**src/rtl/hazard_stall_controller.sv**
```systemverilog
// hazard_stall_controller: load-use bubbles, branch flushes and memory-wait freezes for the 5-stage pipe
module hazard_stall_controller #(
    parameter int FLUSH_CYCLES = 1,
    parameter int MEM_TIMEOUT  = 15,
    parameter int CNT_W        = 16
) (
    input  logic             clk,
    input  logic             rst,
    input  logic [4:0]       id_rs,
    input  logic [4:0]       id_rt,
    input  logic             id_uses_rt,
    input  logic             ex_mem_read,
    input  logic [4:0]       ex_write_adress,
    input  logic             branch_taken,
    input  logic             mem_req,
    input  logic             mem_ready,
    output logic             pc_write,
    output logic             ifid_write,
    output logic             ifid_flush,
    output logic             idex_bubble,
    output logic             pipe_freeze,
    output logic             mem_timeout,
    output logic [CNT_W-1:0] stall_cycles,
    output logic [1:0]       state
);
    typedef enum logic [1:0] {RUN = 2'd0, MEM_WAIT = 2'd1, FLUSH = 2'd2} state_t;

    localparam logic [3:0] FRELOAD = 4'(FLUSH_CYCLES - 1);
    localparam logic [7:0] WMAX    = 8'(MEM_TIMEOUT);

    state_t     cur, nxt;
    logic [3:0] fcnt, fcnt_n;
    logic [7:0] wcnt, wcnt_n;
    logic       to_n, load_use, mem_stall;

    assign load_use  = ex_mem_read && ex_write_adress != 5'd0 &&
                       (ex_write_adress == id_rs || (id_uses_rt && ex_write_adress == id_rt));
    assign mem_stall = mem_req && !mem_ready;
    assign state     = cur;

    always_comb begin
        pc_write    = 1'b1;
        ifid_write  = 1'b1;
        ifid_flush  = 1'b0;
        idex_bubble = 1'b0;
        pipe_freeze = 1'b0;
        nxt         = cur;
        fcnt_n      = fcnt;
        wcnt_n      = wcnt;
        to_n        = mem_timeout;
        case (cur)
            RUN: begin
                if (mem_stall) begin
                    pipe_freeze = 1'b1;
                    pc_write    = 1'b0;
                    ifid_write  = 1'b0;
                    nxt         = MEM_WAIT;
                    wcnt_n      = 8'd1;
                end else if (branch_taken) begin
                    ifid_flush = 1'b1;
                    if (FLUSH_CYCLES > 1) begin
                        nxt    = FLUSH;
                        fcnt_n = FRELOAD;
                    end
                end else if (load_use) begin
                    pc_write    = 1'b0;
                    ifid_write  = 1'b0;
                    idex_bubble = 1'b1;
                end
            end
            MEM_WAIT: begin
                if (mem_ready) begin
                    nxt    = RUN;
                    wcnt_n = 8'd0;
                end else begin
                    pipe_freeze = 1'b1;
                    pc_write    = 1'b0;
                    ifid_write  = 1'b0;
                    if (wcnt == WMAX) begin
                        nxt    = RUN;
                        wcnt_n = 8'd0;
                        to_n   = 1'b1;
                    end else begin
                        wcnt_n = wcnt + 8'd1;
                    end
                end
            end
            FLUSH: begin
                if (mem_stall) begin
                    pipe_freeze = 1'b1;
                    pc_write    = 1'b0;
                    ifid_write  = 1'b0;
                    nxt         = MEM_WAIT;
                    wcnt_n      = 8'd1;
                    fcnt_n      = 4'd0;
                end else begin
                    ifid_flush = 1'b1;
                    if (branch_taken) begin
                        fcnt_n = FRELOAD;
                    end else begin
                        fcnt_n = fcnt - 4'd1;
                        if (fcnt == 4'd1) nxt = RUN;
                    end
                end
            end
            default: nxt = RUN;
        endcase
        // while held in reset the pipe sees plain defaults whatever the inputs
        if (!rst) begin
            pc_write    = 1'b1;
            ifid_write  = 1'b1;
            ifid_flush  = 1'b0;
            idex_bubble = 1'b0;
            pipe_freeze = 1'b0;
        end
    end

    always_ff @(posedge clk or negedge rst) begin
        if (!rst) begin
            cur          <= RUN;
            fcnt         <= 4'd0;
            wcnt         <= 8'd0;
            mem_timeout  <= 1'b0;
            stall_cycles <= '0;
        end else begin
            cur         <= nxt;
            fcnt        <= fcnt_n;
            wcnt        <= wcnt_n;
            mem_timeout <= to_n;
            if (!pc_write && stall_cycles != '1) stall_cycles <= stall_cycles + 1'b1;
        end
    end
endmodule

```
**config.mk**
```make
export PLATFORM = asap7
export DESIGN_NAME = hazard_stall_controller
export DESIGN_NICKNAME = d
export VERILOG_FILES = /design/src/rtl/hazard_stall_controller.sv
export SDC_FILE = /design/constraint.sdc
export NUM_CORES = 1
export LEC_CHECK = 0
export BUFFER_PORTS_ARGS = -buffer_cell BUFx2_ASAP7_75t_R
export CAP_MARGIN = 20
export CORE_MARGIN = 2
export CORE_UTILIZATION = 52
export CORNER = WC
export DETAILED_ROUTE_END_ITERATION = 12
export PLACE_DENSITY = 0.76
export SLEW_MARGIN = 10
export SYNTH_ARGS = -nofsm -noshare
export SYNTH_HDL_FRONTEND = slang
export SYNTH_SLANG_ARGS = --single-unit
```
**constraint.sdc**
```tcl
# times in ps, capacitances in fF
create_clock -name clk -period 600 [get_ports clk]
set_input_delay 150 -clock clk [delete_from_list [all_inputs] [get_ports clk]]
set_output_delay 150 -clock clk [all_outputs]
set_load 1 [all_outputs]
```
**asap7_excerpts/config.mk**
```make
# Excerpt of asap7/config.mk
# A value set with ?= is a default, which the design's own settings replace.
export DONT_USE_CELLS          = *x1p*_ASAP7* *xp*_ASAP7*
export DONT_USE_CELLS          += SDF* ICG*
export IO_PLACER_H             ?= M4
export IO_PLACER_V             ?= M5
export MIN_ROUTING_LAYER       ?= M2
export MIN_CLK_ROUTING_LAYER   ?= M4
export MAX_ROUTING_LAYER       ?= M7
```
**asap7_excerpts/tech.lef**
```lef
# Excerpt of asap7/lef/asap7_tech_1x_201209.lef
LAYER M1
  TYPE ROUTING ;
  DIRECTION VERTICAL ;
  PITCH 0.036 ;
  WIDTH 0.018 ;
END M1
LAYER M2
  TYPE ROUTING ;
  DIRECTION HORIZONTAL ;
  WIDTH 0.018 ;
  PITCH 0.045 0.036 ;
END M2
LAYER M3
  TYPE ROUTING ;
  DIRECTION VERTICAL ;
  PITCH 0.036 ;
  WIDTH 0.018 ;
END M3
LAYER M4
  TYPE ROUTING ;
  DIRECTION HORIZONTAL ;
  PITCH 0.048 ;
  WIDTH 0.024 ;
END M4
LAYER M5
  TYPE ROUTING ;
  DIRECTION VERTICAL ;
  PITCH 0.048 ;
  WIDTH 0.024 ;
END M5
LAYER M6
  TYPE ROUTING ;
  DIRECTION HORIZONTAL ;
  PITCH 0.064 ;
  WIDTH 0.032 ;
END M6
LAYER M7
  TYPE ROUTING ;
  DIRECTION VERTICAL ;
  PITCH 0.064 ;
  WIDTH 0.032 ;
  TYPE ROUTING ;
  DIRECTION VERTICAL ;
END M7
# Excerpt of asap7/lef/asap7sc7p5t_28_R_1x_220121a.lef
SITE asap7sc7p5t
  CLASS CORE ;
  SIZE 0.054 BY 0.270 ;
END asap7sc7p5t
```
**asap7_excerpts/setRC.tcl**
```tcl
# Excerpt of asap7/setRC.tcl
# Resistance in kohm and capacitance in fF, per um of wire. Final timing uses extracted values instead.
set_layer_rc -layer M2 -resistance 4.62311E-02 -capacitance 1.84542E-01
set_layer_rc -layer M3 -resistance 3.63251E-02 -capacitance 1.53955E-01
set_layer_rc -layer M4 -resistance 2.03083E-02 -capacitance 1.89434E-01
set_layer_rc -layer M5 -resistance 1.93005E-02 -capacitance 1.71593E-01
set_layer_rc -layer M6 -resistance 1.18619E-02 -capacitance 1.76146E-01
set_layer_rc -layer M7 -resistance 1.25311E-02 -capacitance 1.47030E-01
set_wire_rc -signal -resistance 3.23151E-02 -capacitance 1.73323E-01
set_wire_rc -clock -resistance 5.13971E-02 -capacitance 1.44549E-01
```
**asap7_excerpts/cells.lib**
```liberty
/* Excerpt of the cell library that the flow read, with its values unchanged. It holds, for a
   selection of cell families, the type with the most total area after synthesis of the first run.
   It also covers part of the worst setup path after synthesis of the first run. Delay tables are
   given for some arcs of that path, cut to the rows and columns near its slews and loads. Of an
   arc's conditions, only those that set its delay on the path are kept. Units and nominal
   conditions, the same in each file, are given once. Other cells, attributes and tables are
   omitted. */
/* asap7/lib/NLDM/asap7sc7p5t_AO_RVT_SS_nldm_211120.lib.gz */
library (asap7sc7p5t_AO_RVT_SS_nldm_211120) {
  delay_model : table_lookup;
  capacitive_load_unit (1,ff);
  leakage_power_unit : "1pW";
  time_unit : "1ps";
  voltage_unit : "1V";
  nom_temperature : 100;
  nom_voltage : 0.63;
  operating_conditions (PVT_0P63V_100C) {
    process : 1;
    temperature : 100;
    voltage : 0.63;
  }
  lu_table_template (delay_template_7x7_x1) {
    variable_1 : input_net_transition;
    variable_2 : total_output_net_capacitance;
  }
  cell (AO21x1_ASAP7_75t_R) {
    area : 0.08748;
    leakage_power () {
      value : 1595.57;
    }
    pin (Y) {
      direction : output;
      function : "(A1 * A2) + (B)";
      max_capacitance : 46.08;
      timing () {
        related_pin : "B";
        timing_sense : positive_unate;
        timing_type : combinational;
        when : "(!A1 * A2)";
        cell_rise (delay_template_7x7_x1) {
          index_1 ("20, 40, 80");
          index_2 ("0.72, 1.44, 2.88");
          values ( \
            "25.0036, 29.9268, 39.3891", \
            "30.6768, 35.6699, 45.143", \
            "38.6171, 43.681, 53.1996" \
          );
        }
      }
    }
    pin (A1) {
      direction : input;
      capacitance : 0.514506;
      rise_capacitance : 0.514506;
      fall_capacitance : 0.50706;
    }
    pin (A2) {
      direction : input;
      capacitance : 0.528252;
      rise_capacitance : 0.528014;
      fall_capacitance : 0.528252;
    }
    pin (B) {
      direction : input;
      capacitance : 0.529141;
      rise_capacitance : 0.525341;
      fall_capacitance : 0.529141;
    }
  }
}
/* asap7/lib/NLDM/asap7sc7p5t_INVBUF_RVT_SS_nldm_220122.lib.gz */
library (asap7sc7p5t_INVBUF_RVT_SS_nldm_211120) {
  lu_table_template (delay_template_7x7_x1) {
    variable_1 : input_net_transition;
    variable_2 : total_output_net_capacitance;
  }
  cell (BUFx2_ASAP7_75t_R) {
    area : 0.0729;
    pin (Y) {
      direction : output;
      function : "A";
      max_capacitance : 92.16;
      timing () {
        related_pin : "A";
        timing_sense : positive_unate;
        timing_type : combinational;
        cell_fall (delay_template_7x7_x1) {
          index_1 ("20, 40");
          index_2 ("1.44, 2.88");
          values ( \
            "32.9584, 37.607", \
            "39.9892, 44.6455" \
          );
        }
      }
    }
    pin (A) {
      direction : input;
      capacitance : 0.5065;
      rise_capacitance : 0.5065;
      fall_capacitance : 0.506375;
    }
  }
  cell (INVx1_ASAP7_75t_R) {
    area : 0.04374;
    leakage_power () {
      value : 707.158;
    }
    pin (Y) {
      direction : output;
      function : "!A";
      max_capacitance : 46.08;
      timing () {
        related_pin : "A";
        timing_sense : negative_unate;
        timing_type : combinational;
        cell_fall (delay_template_7x7_x1) {
          index_1 ("40, 80");
          index_2 ("1.44, 2.88, 5.76");
          values ( \
            "23.5335, 31.9242, 45.8725", \
            "32.2549, 44.0278, 61.344" \
          );
        }
      }
    }
    pin (A) {
      direction : input;
      capacitance : 0.578766;
      rise_capacitance : 0.578766;
      fall_capacitance : 0.578112;
    }
  }
}
/* asap7/lib/NLDM/asap7sc7p5t_SEQ_RVT_SS_nldm_220123.lib */
library (asap7sc7p5t_SEQ_RVT_SS_nldm_220123) {
  cell (DFFASRHQNx1_ASAP7_75t_R) {
    area : 0.37908;
    leakage_power () {
      value : 4004.39;
    }
    pin (QN) {
      direction : output;
      function : "IQN";
      max_capacitance : 46.08;
    }
    pin (CLK) {
      direction : input;
      capacitance : 0.433982;
      rise_capacitance : 0.433982;
      fall_capacitance : 0.433396;
    }
    pin (D) {
      direction : input;
      capacitance : 0.527811;
      rise_capacitance : 0.527811;
      fall_capacitance : 0.521693;
    }
    pin (RESETN) {
      direction : input;
      capacitance : 0.704025;
      rise_capacitance : 0.704025;
      fall_capacitance : 0.701066;
    }
    pin (SETN) {
      direction : input;
      capacitance : 1.02641;
      rise_capacitance : 1.02641;
      fall_capacitance : 1.0259;
    }
    ff (IQN,IQNN) {
      clear : "!SETN";
      clocked_on : "CLK";
      next_state : "!D";
      preset : "!RESETN";
    }
  }
}
/* asap7/lib/NLDM/asap7sc7p5t_SIMPLE_RVT_SS_nldm_211120.lib.gz */
library (asap7sc7p5t_SIMPLE_RVT_SS_nldm_211120) {
  lu_table_template (delay_template_7x7_x1) {
    variable_1 : input_net_transition;
    variable_2 : total_output_net_capacitance;
  }
  cell (AND5x1_ASAP7_75t_R) {
    area : 0.11664;
    pin (Y) {
      direction : output;
      function : "(A * B * C * D * E)";
      max_capacitance : 368.64;
      timing () {
        related_pin : "E";
        timing_sense : positive_unate;
        timing_type : combinational;
        cell_rise (delay_template_7x7_x1) {
          index_1 ("10, 20");
          index_2 ("5.76, 11.52, 23.04");
          values ( \
            "92.8957, 130.662, 204.585", \
            "94.8604, 132.645, 206.566" \
          );
        }
      }
    }
    pin (A) {
      direction : input;
      capacitance : 0.481024;
      rise_capacitance : 0.479277;
      fall_capacitance : 0.481024;
    }
    pin (B) {
      direction : input;
      capacitance : 0.433086;
      rise_capacitance : 0.433086;
      fall_capacitance : 0.423627;
    }
    pin (C) {
      direction : input;
      capacitance : 0.431762;
      rise_capacitance : 0.431762;
      fall_capacitance : 0.420615;
    }
    pin (D) {
      direction : input;
      capacitance : 0.431474;
      rise_capacitance : 0.431474;
      fall_capacitance : 0.420947;
    }
    pin (E) {
      direction : input;
      capacitance : 0.469494;
      rise_capacitance : 0.469494;
      fall_capacitance : 0.456673;
    }
  }
  cell (NOR2x1_ASAP7_75t_R) {
    area : 0.08748;
    leakage_power () {
      value : 1352.53;
    }
    pin (Y) {
      direction : output;
      function : "(!A * !B)";
      max_capacitance : 46.08;
    }
    pin (A) {
      direction : input;
      capacitance : 0.940205;
      rise_capacitance : 0.913092;
      fall_capacitance : 0.940205;
    }
    pin (B) {
      direction : input;
      capacitance : 0.955654;
      rise_capacitance : 0.955654;
      fall_capacitance : 0.953931;
    }
  }
  cell (XNOR2x2_ASAP7_75t_R) {
    area : 0.16038;
    leakage_power () {
      value : 3279.96;
    }
    pin (Y) {
      direction : output;
      function : "(A * B) + (!A * !B)";
      max_capacitance : 92.16;
      timing () {
        related_pin : "A";
        timing_sense : negative_unate;
        timing_type : combinational;
        when : "!B";
        cell_rise (delay_template_7x7_x1) {
          index_1 ("5, 10");
          index_2 ("1.44, 2.88");
          values ( \
            "43.5186, 48.7581", \
            "44.8623, 50.1019" \
          );
        }
      }
    }
    pin (A) {
      direction : input;
      capacitance : 0.902191;
      rise_capacitance : 0.901377;
      fall_capacitance : 0.902191;
    }
    pin (B) {
      direction : input;
      capacitance : 0.858791;
      rise_capacitance : 0.858791;
      fall_capacitance : 0.773648;
    }
  }
}
```
; Yosys cells after proc, flatten, opt, wreduce, memory -nomap -nowiden
; Cells that the tools add are included.
[word_totals]
ff_bits = 31
latchBits = 0
ram_bits = 0
mem_bits_ro = 0
inputBits = 22
out_inout_bits = 24
wordCells = 69
mem_count = 0
[classes]
n_addsub = 3
mul = 0
div = 0
magnitude_cmp = 0
eq_ne = 12
n_shift = 0
muxes = 33
bitwise = 1
reduce_logical = 15
[op_table]
columns = op, count
row1 = 8-bit 2-to-1 mux, 3
row2 = 1-bit 2-to-1 mux, 17
row3 = 16-bit by 1-bit adder with 16-bit output (second input constant), 1
row4 = 16-bit inequality test (second input constant), 1
row5 = 8-bit case mux with 2 select lines, 1
row6 = 2-bit 2-to-1 mux, 6
row7 = 5-bit equality test, 2
row8 = 3-bit inequality test (second input constant), 3
row9 = 8-bit by 1-bit adder with 8-bit output (second input constant), 1
row10 = 8-bit by 4-bit equality test with 1-bit output (second input constant), 1
row11 = 4-bit 2-to-1 mux, 2
row12 = 2-bit case mux with 3 select lines, 1
row13 = 1-bit logical AND, 5
row14 = 5-bit nonzero test, 1
row15 = 4-bit by 1-bit equality test with 1-bit output (second input constant), 1
row16 = 1-bit case mux with 2 select lines, 2
row17 = 4-bit AND reduction, 1
row18 = 4-bit by 1-bit subtractor with 4-bit output (second input constant), 1
row19 = 1-bit case mux with 3 select lines, 1
row20 = 3-bit AND reduction, 1
row21 = 2-bit by 1-bit equality test with 1-bit output (second input constant), 1
row22 = 2-bit equality test (second input constant), 1
row23 = 1-bit logical NOT, 2
row24 = 2-bit logical NOT, 1
row25 = 7 further kinds, 7

; Depth between registers and ports, before layout
; Gate-level depths: netlist of the first run.
[logic_depth]
depth_word = 11
depth_mapped = 9
mapped_depth_nobuf = 6

; Least setup slack after synthesis of the first run
; No wires, ideal clock.
[synth_timing]
path_kind = input-to-output
start = input ex_write_adress[0]
end = output pc_write
t_arrival_ps = 401.7
setup_slack_ps = 48.3
cell_stages = 6
path_cell_list = XNOR2x2 -> AND5x1 -> AO21x1 -> AO21x1 -> INVx1 -> BUFx2
[synth_between]
elab_chain_len = 9
[synth_rtl]
columns = element, line
row1 = "start, declared", 13  ; input logic [4:0] ex_write_adress,
row2 = 5-bit equality test, 37  ; (ex_write_adress == id_rs || (id_uses_rt && ex_write_adress == id_rt));
row3 = 1-bit logical AND, 37
row4 = 1-bit logical OR, 37
row5 = 1-bit logical AND *, 36  ; assign load_use = ex_mem_read && ex_write_adress != 5'd0 &&
row6 = 1-bit 2-to-1 mux * (3 in series), n/a
row7 = 1-bit case mux with 3 select lines *, n/a
row8 = 1-bit 2-to-1 mux *, n/a
row9 = "end, declared", 17  ; output logic pc_write,
; Mark *: on every way between the ends. The rest lies on a longest branch, timed or not.

; Worst setup path after layout of the first run
[layout_timing]
start = input ex_write_adress[2]
end = output idex_bubble
[layout_between]
elab_chain_len = 9
[layout_rtl]
columns = element, line
row1 = 5-bit equality test, 37
row2 = 1-bit logical AND, 37
row3 = 1-bit logical OR, 37
row4 = 1-bit logical AND *, 36
row5 = 1-bit 2-to-1 mux *, 65  ; end else if (load_use) begin
row6 = 1-bit 2-to-1 mux *, 59  ; end else if (branch_taken) begin
row7 = 1-bit 2-to-1 mux *, 53  ; if (mem_stall) begin
row8 = 1-bit 2-to-1 mux *, 51  ; case (cur)
row9 = 1-bit 2-to-1 mux *, 109  ; if (!rst) begin
row10 = "end, declared", 20  ; output logic idex_bubble,
; Marks and branches as above.

; The excerpt's cells in the synthesized netlist of the first run
[synth_cell_usage]
columns = cell, count, area_um2
row1 = DFFASRHQNx1, 26, 9.856
row2 = XNOR2x2, 14, 2.245
row3 = INVx1, 24, 1.050
row4 = NOR2x1, 8, 0.700
row5 = AO21x1, 7, 0.612
row6 = AND5x1, 2, 0.233
row7 = BUFx2, 3, 0.219
row8 = other types (29), 73, 8.267
row9 = all cells, 157, 23.182

; Worst setup path after synthesis of the first run, arc by arc
; No wires, ideal clock.
[synth_launch]
path_kind = input-to-output
input_arrival_ps = 150.0
[synth_path_arcs]
columns = cell, arc, edges, input_slew_ps, fanout, output_load_fF, cell_delay_ps, t_out_ps
row1 = XNOR2x2, A to Y, fall to rise, 0.0, 1, 0.47, 38.6, 188.6
row2 = AND5x1, E to Y, rise to rise, 13.2, 1, 0.53, 59.2, 247.8
row3 = AO21x1, B to Y, rise to rise, 22.8, 4, 2.82, 39.8, 287.6
row4 = AO21x1, A1 to Y, rise to rise, 46.0, 5, 3.45, 52.2, 339.8
row5 = INVx1, A to Y, rise to fall, 55.4, 2, 1.51, 27.3, 367.2
row6 = BUFx2, A to Y, fall to fall, 28.6, 1, 1.00, 34.6, 401.7
[synth_path_end]
t_arrival_ps = 401.7
t_required_ps = 450.0
setup_slack_ps = 48.3

==> run_results.csv, run 1 <==
group,metric,value,unit
clock_tree,ctsHoldBuffers,0,
floorplan,fp.dieH,10.7,um
critical_path,start_kind,"primary input",
drt,drt_pre_antenna_iters,3,
synthesis,synth_largest_area_cell,"DFFASRHQNx1",
critical_path,path_cells,"BUFx2 > OR5x2 > AND5x1 > OA211x2 > BUFx2",
clock_tree,clock_latency,75,ps
placed_design,place_area,28.3,um2
sta,finalClockSkew,7.80,ps
clock_tree,cts_htree_levels,1,
final_layout,utilization,66.9,%
hold_path,min_path_type,"in2async",
global_route,grt_pass1_wl,756,um
clock_tree,clockBufferDepth,2,
critical_path,r2r_slack,82,ps
floorplan,core,42.7,um2
sta,maxSlewViolCount,0,
synthesis,yosys_warnings,1,
floorplan,ios,46,
sta,rsz0062_at_grt,"no",
global_route,grt_pass1_vias,1569,
critical_path,crit_top_cell,"BUFx2",
critical_path,critical_path.top_delay_family,"simple AND/OR/NAND/NOR gates",
critical_path,reg2regPathDepth,6,
final_layout,stdcell_area,28.5,um2
power_and_ir_drop,max-vdd-ir-drop,1.00,mV
critical_path,r2r_start,"stall_cycles[0]",
synthesis,synth_cell_types,36,
critical_path,cp.arrival,417,ps
critical_path,r2r_end,"stall_cycles[11]",
drt,ant_nets,0,
synthesis,synth_seq_area_share,42.5,%
final_layout,num-nets-final,249,
synthesis,synth_top_flop_cell,"DFFASRHQNx1",
sta,worst_pin_slew,130,ps
global_route,grt_use_total,5.13,%
synthesis,async_flop_share,100,%
synthesis,avgSynthCellArea,0.148,um2
floorplan,die_area,114,um2
drt,postRouteWirelength,452,um
clock_tree,cts.clk_slew.worst_paths,68,ps
critical_path,crit_buf_inv,2,
clock_tree,post-cts-setup-buffers,0,
clock_tree,cts_buffers,3,
final_layout,antennaDiodeCount,0,
drt,route.detailed.drc,0,
critical_path,crit_fanout,4,
clock_tree,post_cts_resized,0,
final_layout,stdcell_count,274,
critical_path,crit_path_end_kind,"output pin",
synthesis,synthDominantCellAreaShare,42.5,%
synthesis,synth_area_leaders,"DFFASRHQNx1 (43%), XNOR2x2 (9.7%), INVx1 (4.5%)",
drt,drtIter0Drc,23,
global_route,grt_max_degree,21,
critical_path,cpPeakStageDelay,85,ps
drt,drt-vias-per-instance,5.86,
sta,setup_violations,0,
sta,tns,0,ps
final_layout,areaGrowthSynthToFinish,23.1,%
critical_path,critPathKind,"in2out",
placed_design,place_inst,270,
critical_path,crit_start,"ex_write_adress[2]",
synthesis,ys_seq_elements,26,
placed_design,dp_hpwl,389,um
clock_tree,clock-root-buffer,"BUFx2",
critical_path,crit_slowest_cell,"OR5x2",
drt,vias,1607,
critical_path,required,450,ps
floorplan,die_x,10.7,um
placed_design,portBuffers,44,
run,drv_cap,0,
sta,hold_viol_final,0,
sta,fmax,1.76,GHz
status,status,"finished clean",
clock_tree,cts.sinks,26,
floorplan,start_util,54.3,%
drt,wl_per_cell,1.65,um
sta,slew_headroom,59.3,%
synthesis,netlist_instances,157,
power_and_ir_drop,p_leak,284,nW
synthesis,syn_area,23.2,um2
final_layout,post_route_cells_drive_above_1_share,40.7,%
clock_tree,cts_tree,"built",
power_and_ir_drop,powerDensity,4110,nW/um2
global_route,grt-ovfl-total,0,
final_layout,fill_cells,258,
sta,hold-worst-slack,60.6,ps
placed_design,gp_congestion,0.533,
floorplan,rows,24,
sta,min_period,567,ps
sta,fin_crit_sh,94.5,%
==> where the power goes <==
part	internal, mW	switching, mW	leakage, nW
registers	0.0461	0.00963	65.6
logic	0.0236	0.0211	214
clock network	0.00468	0.0119	3.89
total	0.0744	0.0426	284
==> final cells by class <==
type | count | area [um2] | share of cell area, %
inverter | 25 | 1.12 | 3.93
timing repair buffer | 46 | 3.35 | 11.7
tie | 27 | 1.18 | 4.14
sequential | 26 | 9.86 | 34.5
clock buffer | 3 | 0.219 | 0.766
tap | 48 | 1.40 | 4.90
multi-input combinational | 98 | 11.3 | 39.7
clock inverter | 1 | 0.0729 | 0.255
==> flip-flops by register name, summed over array words and instances, names as in the netlist <==
register	count
mem_timeout	1
stall_cycles	16
wcnt	8
state	1
==> cell usage in the layout (no fill, tap or decap), types with 3 or more instances in the layout <==
cell type     n
AND4x2        4
OR4x1         3
NAND2x1       7
BUFx2        49
DFFASRHQNx1  26
XNOR2x1       4
AND3x1        6
NOR2x1        8
AO21x1        7
OA21x2        5
XNOR2x2      14
AND2x2        5
OAI21x1       4
INVx1        24
TIEHIx1      26
OR3x1         5
AOI21x1       4
==> cell usage after synthesis, types with 3 or more instances <==
master / count
DFFASRHQNx1: 26
BUFx2: 3
OAI21x1: 4
AND3x1: 6
AND2x2: 5
NAND2x1: 7
OR4x1: 3
OR3x1: 5
AND4x2: 4
XNOR2x2: 14
AO21x1: 7
AOI21x1: 4
OA21x2: 5
NOR2x1: 8
INVx1: 24
XNOR2x1: 4
==> metal layers <==
metal | vias up | wire length (um) | track usage (%)
M7 | - | 0 | 0
M1 | 621 | - | -
M4 | 35 | 43 | 2.01
M3 | 110 | 223 | 10.2
M2 | 841 | 152 | 10.3
M5 | 0 | 33 | 2.54
M6 | 0 | 0 | 0
==> kinds of logic (layout without fill, tap and decap cells) <==
group	count (synthesis)	after routing	synth area share (%)
AND/OR/NAND/NOR	53	53	22.7
buffers and inverters	31	75	8.18
flip-flops	26	26	42.5
AO/OA/AOI/OAI	25	25	12.1
XOR/XNOR	20	20	14.1
other	2	27	0.377
==> metrics by stage <==
step / total power [mW] / setup slack [ps]
6_report: 0.117 / 33.0
5_1_grt: 0.123 / 25.8
4_1_cts: 0.119 / 32.8
3_5_place_dp: 0.102 / 32.8
3_3_place_gp: 0.101 / 35.9
2_1_floorplan: 0.0874 / 48.3
==> how the worst max path moves through the flow <==
stage / cells past startpoint / slack, ps / endpoint
after floorplan: 6 / 48 / pc_write
after global placement: 5 / 36 / idex_bubble
after detailed placement: 5 / 33 / idex_bubble
after CTS: 5 / 33 / idex_bubble
after global routing: 7 / 26 / ifid_write
final: 5 / 33 / idex_bubble
No activity file was read; power rests on OpenSTA's default activity.
==> run 2: changes to the inputs <==
- REMOVE_ABC_BUFFERS: default -> 1
==> run_results.csv, run 2 (synthesis gave the netlist of run 1 again) <==
group,metric,value,unit
placed_design,gp_congestion,0.537,
sta,maxSlewViolCount,0,
sta,min_period,572,ps
power_and_ir_drop,p_leak,286,nW
floorplan,core,42.7,um2
final_layout,layout_commonest_cell,"BUFx2",
global_route,grt_pass1_wl,758,um
sta,hold_viol_final,0,
clock_tree,post_cts_resized,0,
final_layout,top_register,"stall_cycles",
critical_path,start_kind,"primary input",
sta,worst_pin_slew,165,ps
power_and_ir_drop,powerDensity,4220,nW/um2
clock_tree,clock_latency,73,ps
drt,route.detailed.drc,0,
critical_path,path_cells,"BUFx2 > XNOR2x2 > AND5x1 > AO21x1 > AO21x1 > INVx1 > BUFx2",
final_layout,areaGrowthSynthToFinish,23.6,%
placed_design,portBuffers,44,
final_layout,utilization,67.1,%
clock_tree,cts_tree,"built",
floorplan,rows,24,
clock_tree,cts_htree_levels,1,
floorplan,die_area,114,um2
drt,wl_per_cell,1.71,um
critical_path,crit_fanout,4,
drt,drtIter0Drc,18,
drt,ant_nets,0,
power_and_ir_drop,max-vdd-ir-drop,1.20,mV
floorplan,start_util,54.3,%
final_layout,layout_common_cells,"BUFx2 (49), DFFASRHQNx1 (26), TIEHIx1 (26)",
sta,finalClockSkew,8.23,ps
global_route,grt_pass1_vias,1623,
drt,wl_m3,244,um
floorplan,ios,46,
sta,fin_ws,27.6,ps
clock_tree,ctsHoldBuffers,0,
status,status,"finished clean",
clock_tree,cts.clk_slew.worst_paths,64,ps
critical_path,required,450,ps
drt,postRouteWirelength,469,um
clock_tree,clockBufferDepth,2,
clock_tree,cts.sinks,26,
drt,vias,1622,
drt,drt_pre_antenna_iters,4,
final_layout,num-nets-final,249,
global_route,grt_use_total,5.04,%
run,drv_cap,0,
placed_design,dp_hpwl,397,um
final_layout,fill_cells,223,
final_layout,post_route_cells_drive_above_1_share,40.7,%
sta,rsz0062_at_grt,"no",
clock_tree,clock-root-buffer,"BUFx2",
clock_tree,post-cts-setup-buffers,0,
sta,tns,0,ps
global_route,grt-ovfl-total,0,
clock_tree,cts_buffers,3,
floorplan,fp.dieH,10.7,um
critical_path,cpPeakStageDelay,60,ps
sta,fmax,1.75,GHz
hold_path,min_path_type,"in2async",
final_layout,reg_top3,"stall_cycles (16), wcnt (8)",
floorplan,die_x,10.7,um
sta,slew_headroom,48.4,%
drt,dr_wl_m4,40,um
sta,fin_crit_sh,95.4,%
sta,setup_violations,0,
final_layout,largest_reg_flops,16,
final_layout,antennaDiodeCount,0,
critical_path,crit_path_end_kind,"output pin",
critical_path,critPathKind,"in2out",
critical_path,crit_slowest_cell,"AND5x1",
critical_path,cp.arrival,422,ps
drt,wl_m2,147,um
global_route,grt_max_degree,25,
placed_design,pre_cts_ws,29.9,ps
drt,drt-vias-per-instance,5.92,
==> run 2: cell types whose count changed in the layout (fill, tap and decap cells not counted) <==
| cell | before | now |
|---|---|---|
| INVx3 | 2 | 1 |
| BUFx8 | 0 | 1 |
==> run 2: layer usage <==
layer / track usage [%] / vias to the layer above / part of all wire [%]
M7: 0 / - / 0
M4: 1.43 / 35 / 8.5
M1: - / 622 / -
M3: 11.2 / 109 / 52
M5: 2.32 / 0 / 8.1
M2: 9.42 / 856 / 31
M6: 0 / 0 / 0
==> run 2: stage by stage <==
stage          power [mW]  hold WS, ps  instances  cell area, um2
2_1_floorplan      0.0862         77.6        176            23.5
3_3_place_gp        0.102         81.1        270            28.3
3_5_place_dp        0.103         81.3        270            28.3
4_1_cts             0.122         56.2        274            28.6
5_1_grt             0.125         51.5        274            28.6
6_report            0.121         57.5        274            28.6
==> run 2: power breakdown <==
part           switching, mW  internal [mW]  total (mW)
logic                 0.0212         0.0236      0.0450
registers            0.00973         0.0461      0.0559
clock network         0.0114        0.00844      0.0199
total                 0.0423         0.0782       0.121
==> run 2: worst max-delay path, delay by kind of cell <==
| kind | cells | cell delay, ps |
|---|---|---|
| AOI/OAI and AO/OA | 2 | 85 |
| buffers and inverters | 3 | 81 |
| and+or+nand+nor | 1 | 60 |
| xor gates and xnor gates | 1 | 45 |
==> run 2: final timing paths <==
kind | from | to | slack, ps | cells past startpoint
hold / removal | rst | wcnt[0] | 57 | 1
max in group asynchronous | rst | stall_cycles[13] | 416 | 2
setup / recovery | ex_write_adress[0] | pc_write | 28 | 7
hold reg to reg | mem_timeout | mem_timeout | 80 | 1
setup reg to reg | stall_cycles[0] | stall_cycles[11] | 86 | 6
min in group clk | mem_timeout | mem_timeout | 80 | 1
==> run 2: layout make-up <==
type	count	area [um2]	share of cell area [%]
repair buffers	46	3.35	11.7
flip-flops and latches	26	9.86	34.4
well taps	48	1.40	4.89
inverters	25	1.12	3.92
clock buffers	4	0.394	1.37
tie cells	27	1.18	4.12
multi-input cells	98	11.3	39.6
==> run 3: changes to the inputs <==
- PLACE_DENSITY: 0.76 -> 0.82
==> run_results.csv, run 3 (synthesis gave the netlist of run 1 again) <==
group,metric,value,unit
critical_path,critPathKind,"in2out",
final_layout,register_area,9.86,um2
clock_tree,clock_latency,74,ps
final_layout,post_route_cells_drive_above_1_share,40.7,%
sta,hold_viol_final,0,
global_route,grt_pass1_vias,1561,
sta,fin_ws,30.6,ps
final_layout,reg_top3,"stall_cycles (16), wcnt (8)",
drt,dr_wl_m4,38,um
drt,dr.max_layer_used,"M5",
final_layout,stdcell_area,28.5,um2
sta,setup_violations,0,
global_route,grt-ovfl-total,0,
clock_tree,post-cts-setup-buffers,0,
placed_design,place_area,28.3,um2
drt,postRouteWirelength,458,um
critical_path,crit_slowest_cell,"AND5x1",
clock_tree,post_cts_resized,0,
floorplan,fp.dieH,10.7,um
floorplan,start_util,54.3,%
sta,fmax,1.76,GHz
hold_path,min_path_type,"in2async",
drt,wl_per_cell,1.67,um
final_layout,multiInputGateArea,11.3,um2
critical_path,crit_path_end_kind,"output pin",
drt,drtIter0Drc,7,
placed_design,dp_hpwl,398,um
global_route,grt_pass1_wl,754,um
final_layout,layout_common_cells,"BUFx2 (49), DFFASRHQNx1 (26), TIEHIx1 (26)",
sta,slew_headroom,62.0,%
sta,tns,0,ps
critical_path,crit_start,"ex_write_adress[0]",
sta,hold-worst-slack,61.7,ps
sta,fin_crit_sh,94.9,%
final_layout,layout_commonest_cell,"BUFx2",
critical_path,start_kind,"primary input",
sta,worst_pin_slew,122,ps
critical_path,r2r_start,"stall_cycles[0]",
critical_path,crit_fanout,4,
critical_path,cpPeakStageDelay,60,ps
final_layout,largest_reg_flops,16,
floorplan,ios,46,
sta,rsz0062_at_grt,"no",
floorplan,rows,24,
sta,finalClockSkew,7.84,ps
placed_design,portBuffers,44,
final_layout,stdcell_count,274,
clock_tree,cts_tree,"built",
final_layout,top_register,"stall_cycles",
critical_path,path_cells,"BUFx2 > XNOR2x2 > AND5x1 > AO21x1 > AO21x1 > INVx1 > BUFx2",
sta,min_period,569,ps
power_and_ir_drop,power,0.117,mW
floorplan,die_area,114,um2
clock_tree,clock-root-buffer,"BUFx2",
critical_path,cp.arrival,419,ps
placed_design,place_inst,270,
clock_tree,clockBufferDepth,2,
drt,ant_nets,0,
floorplan,core,42.7,um2
final_layout,utilization,66.9,%
final_layout,areaGrowthSynthToFinish,23.1,%
clock_tree,cts_buffers,3,
final_layout,num-nets-final,249,
placed_design,gp_congestion,0.531,
status,status,"finished clean",
clock_tree,cts.sinks,26,
clock_tree,ctsHoldBuffers,0,
clock_tree,cts_htree_levels,1,
critical_path,critical_path.top_delay_family,"compound AO/OA/AOI/OAI gates",
sta,maxSlewViolCount,0,
final_layout,antennaDiodeCount,0,
global_route,grt_use_total,5.10,%
drt,route.detailed.drc,0,
clock_tree,cts.clk_slew.worst_paths,67,ps
critical_path,crit_buf_inv,3,
drt,vias,1624,
power_and_ir_drop,p_leak,284,nW
floorplan,die_x,10.7,um
placed_design,pre_cts_ws,29.7,ps
final_layout,fill_cells,250,
power_and_ir_drop,max-vdd-ir-drop,1.14,mV
critical_path,required,450,ps
run,drv_cap,0,
drt,wl_m2,149,um
global_route,grt_max_degree,20,
power_and_ir_drop,powerDensity,4120,nW/um2
drt,wl_m3,235,um
drt,drt_pre_antenna_iters,2,
drt,drt-vias-per-instance,5.93,
## run 3: changes by cell type in the layout (fill, tap and decap cells not counted)
cell / change
INVx3: +1
BUFx8: -1
## run 3: report_power, final
group | switching (mW) | total (mW) | internal (mW)
Combinational | 0.0213 | 0.0451 | 0.0236
Clock | 0.0117 | 0.0164 | 0.00468
Sequential | 0.00978 | 0.0560 | 0.0461
## run 3: metal layers
metal / global-route usage, % / up-vias
M7: 0 / -
M6: 0 / 0
M5: 2.36 / 0
M4: 1.33 / 35
M3: 10.7 / 107
M2: 10.3 / 863
M1: - / 619
## run 3: final timing paths
| check | to | slack [ps] | cells after the start |
|---|---|---|---|
| setup / recovery | ifid_write | 31 | 7 |
| setup reg to reg | stall_cycles[4] | 92 | 6 |
| min in group clk | mem_timeout | 80 | 1 |
| max in group asynchronous | stall_cycles[3] | 420 | 2 |
| hold reg to reg | mem_timeout | 80 | 1 |
| hold / removal | wcnt[7] | 62 | 1 |
## run 3: cell type report
type                            instances  share of cell area, %
Sequential cell                        26                   34.5
Tap cell                               48                   4.90
Multi-Input combinational cell         98                   39.7
Timing Repair Buffer                   46                   11.7
Clock inverter                          1                  0.255
Inverter                               25                   3.93
Tie cell                               27                   4.14
Clock buffer                            3                  0.766
## run 3: worst register-to-register path, stage delays in order (launching register included)
cell and delay (ps):
DFFASRHQNx1 128, OR4x1 75, OR5x1 94, OR2x2 45, AO31x2 58, AND4x2 49, XNOR2x2 43
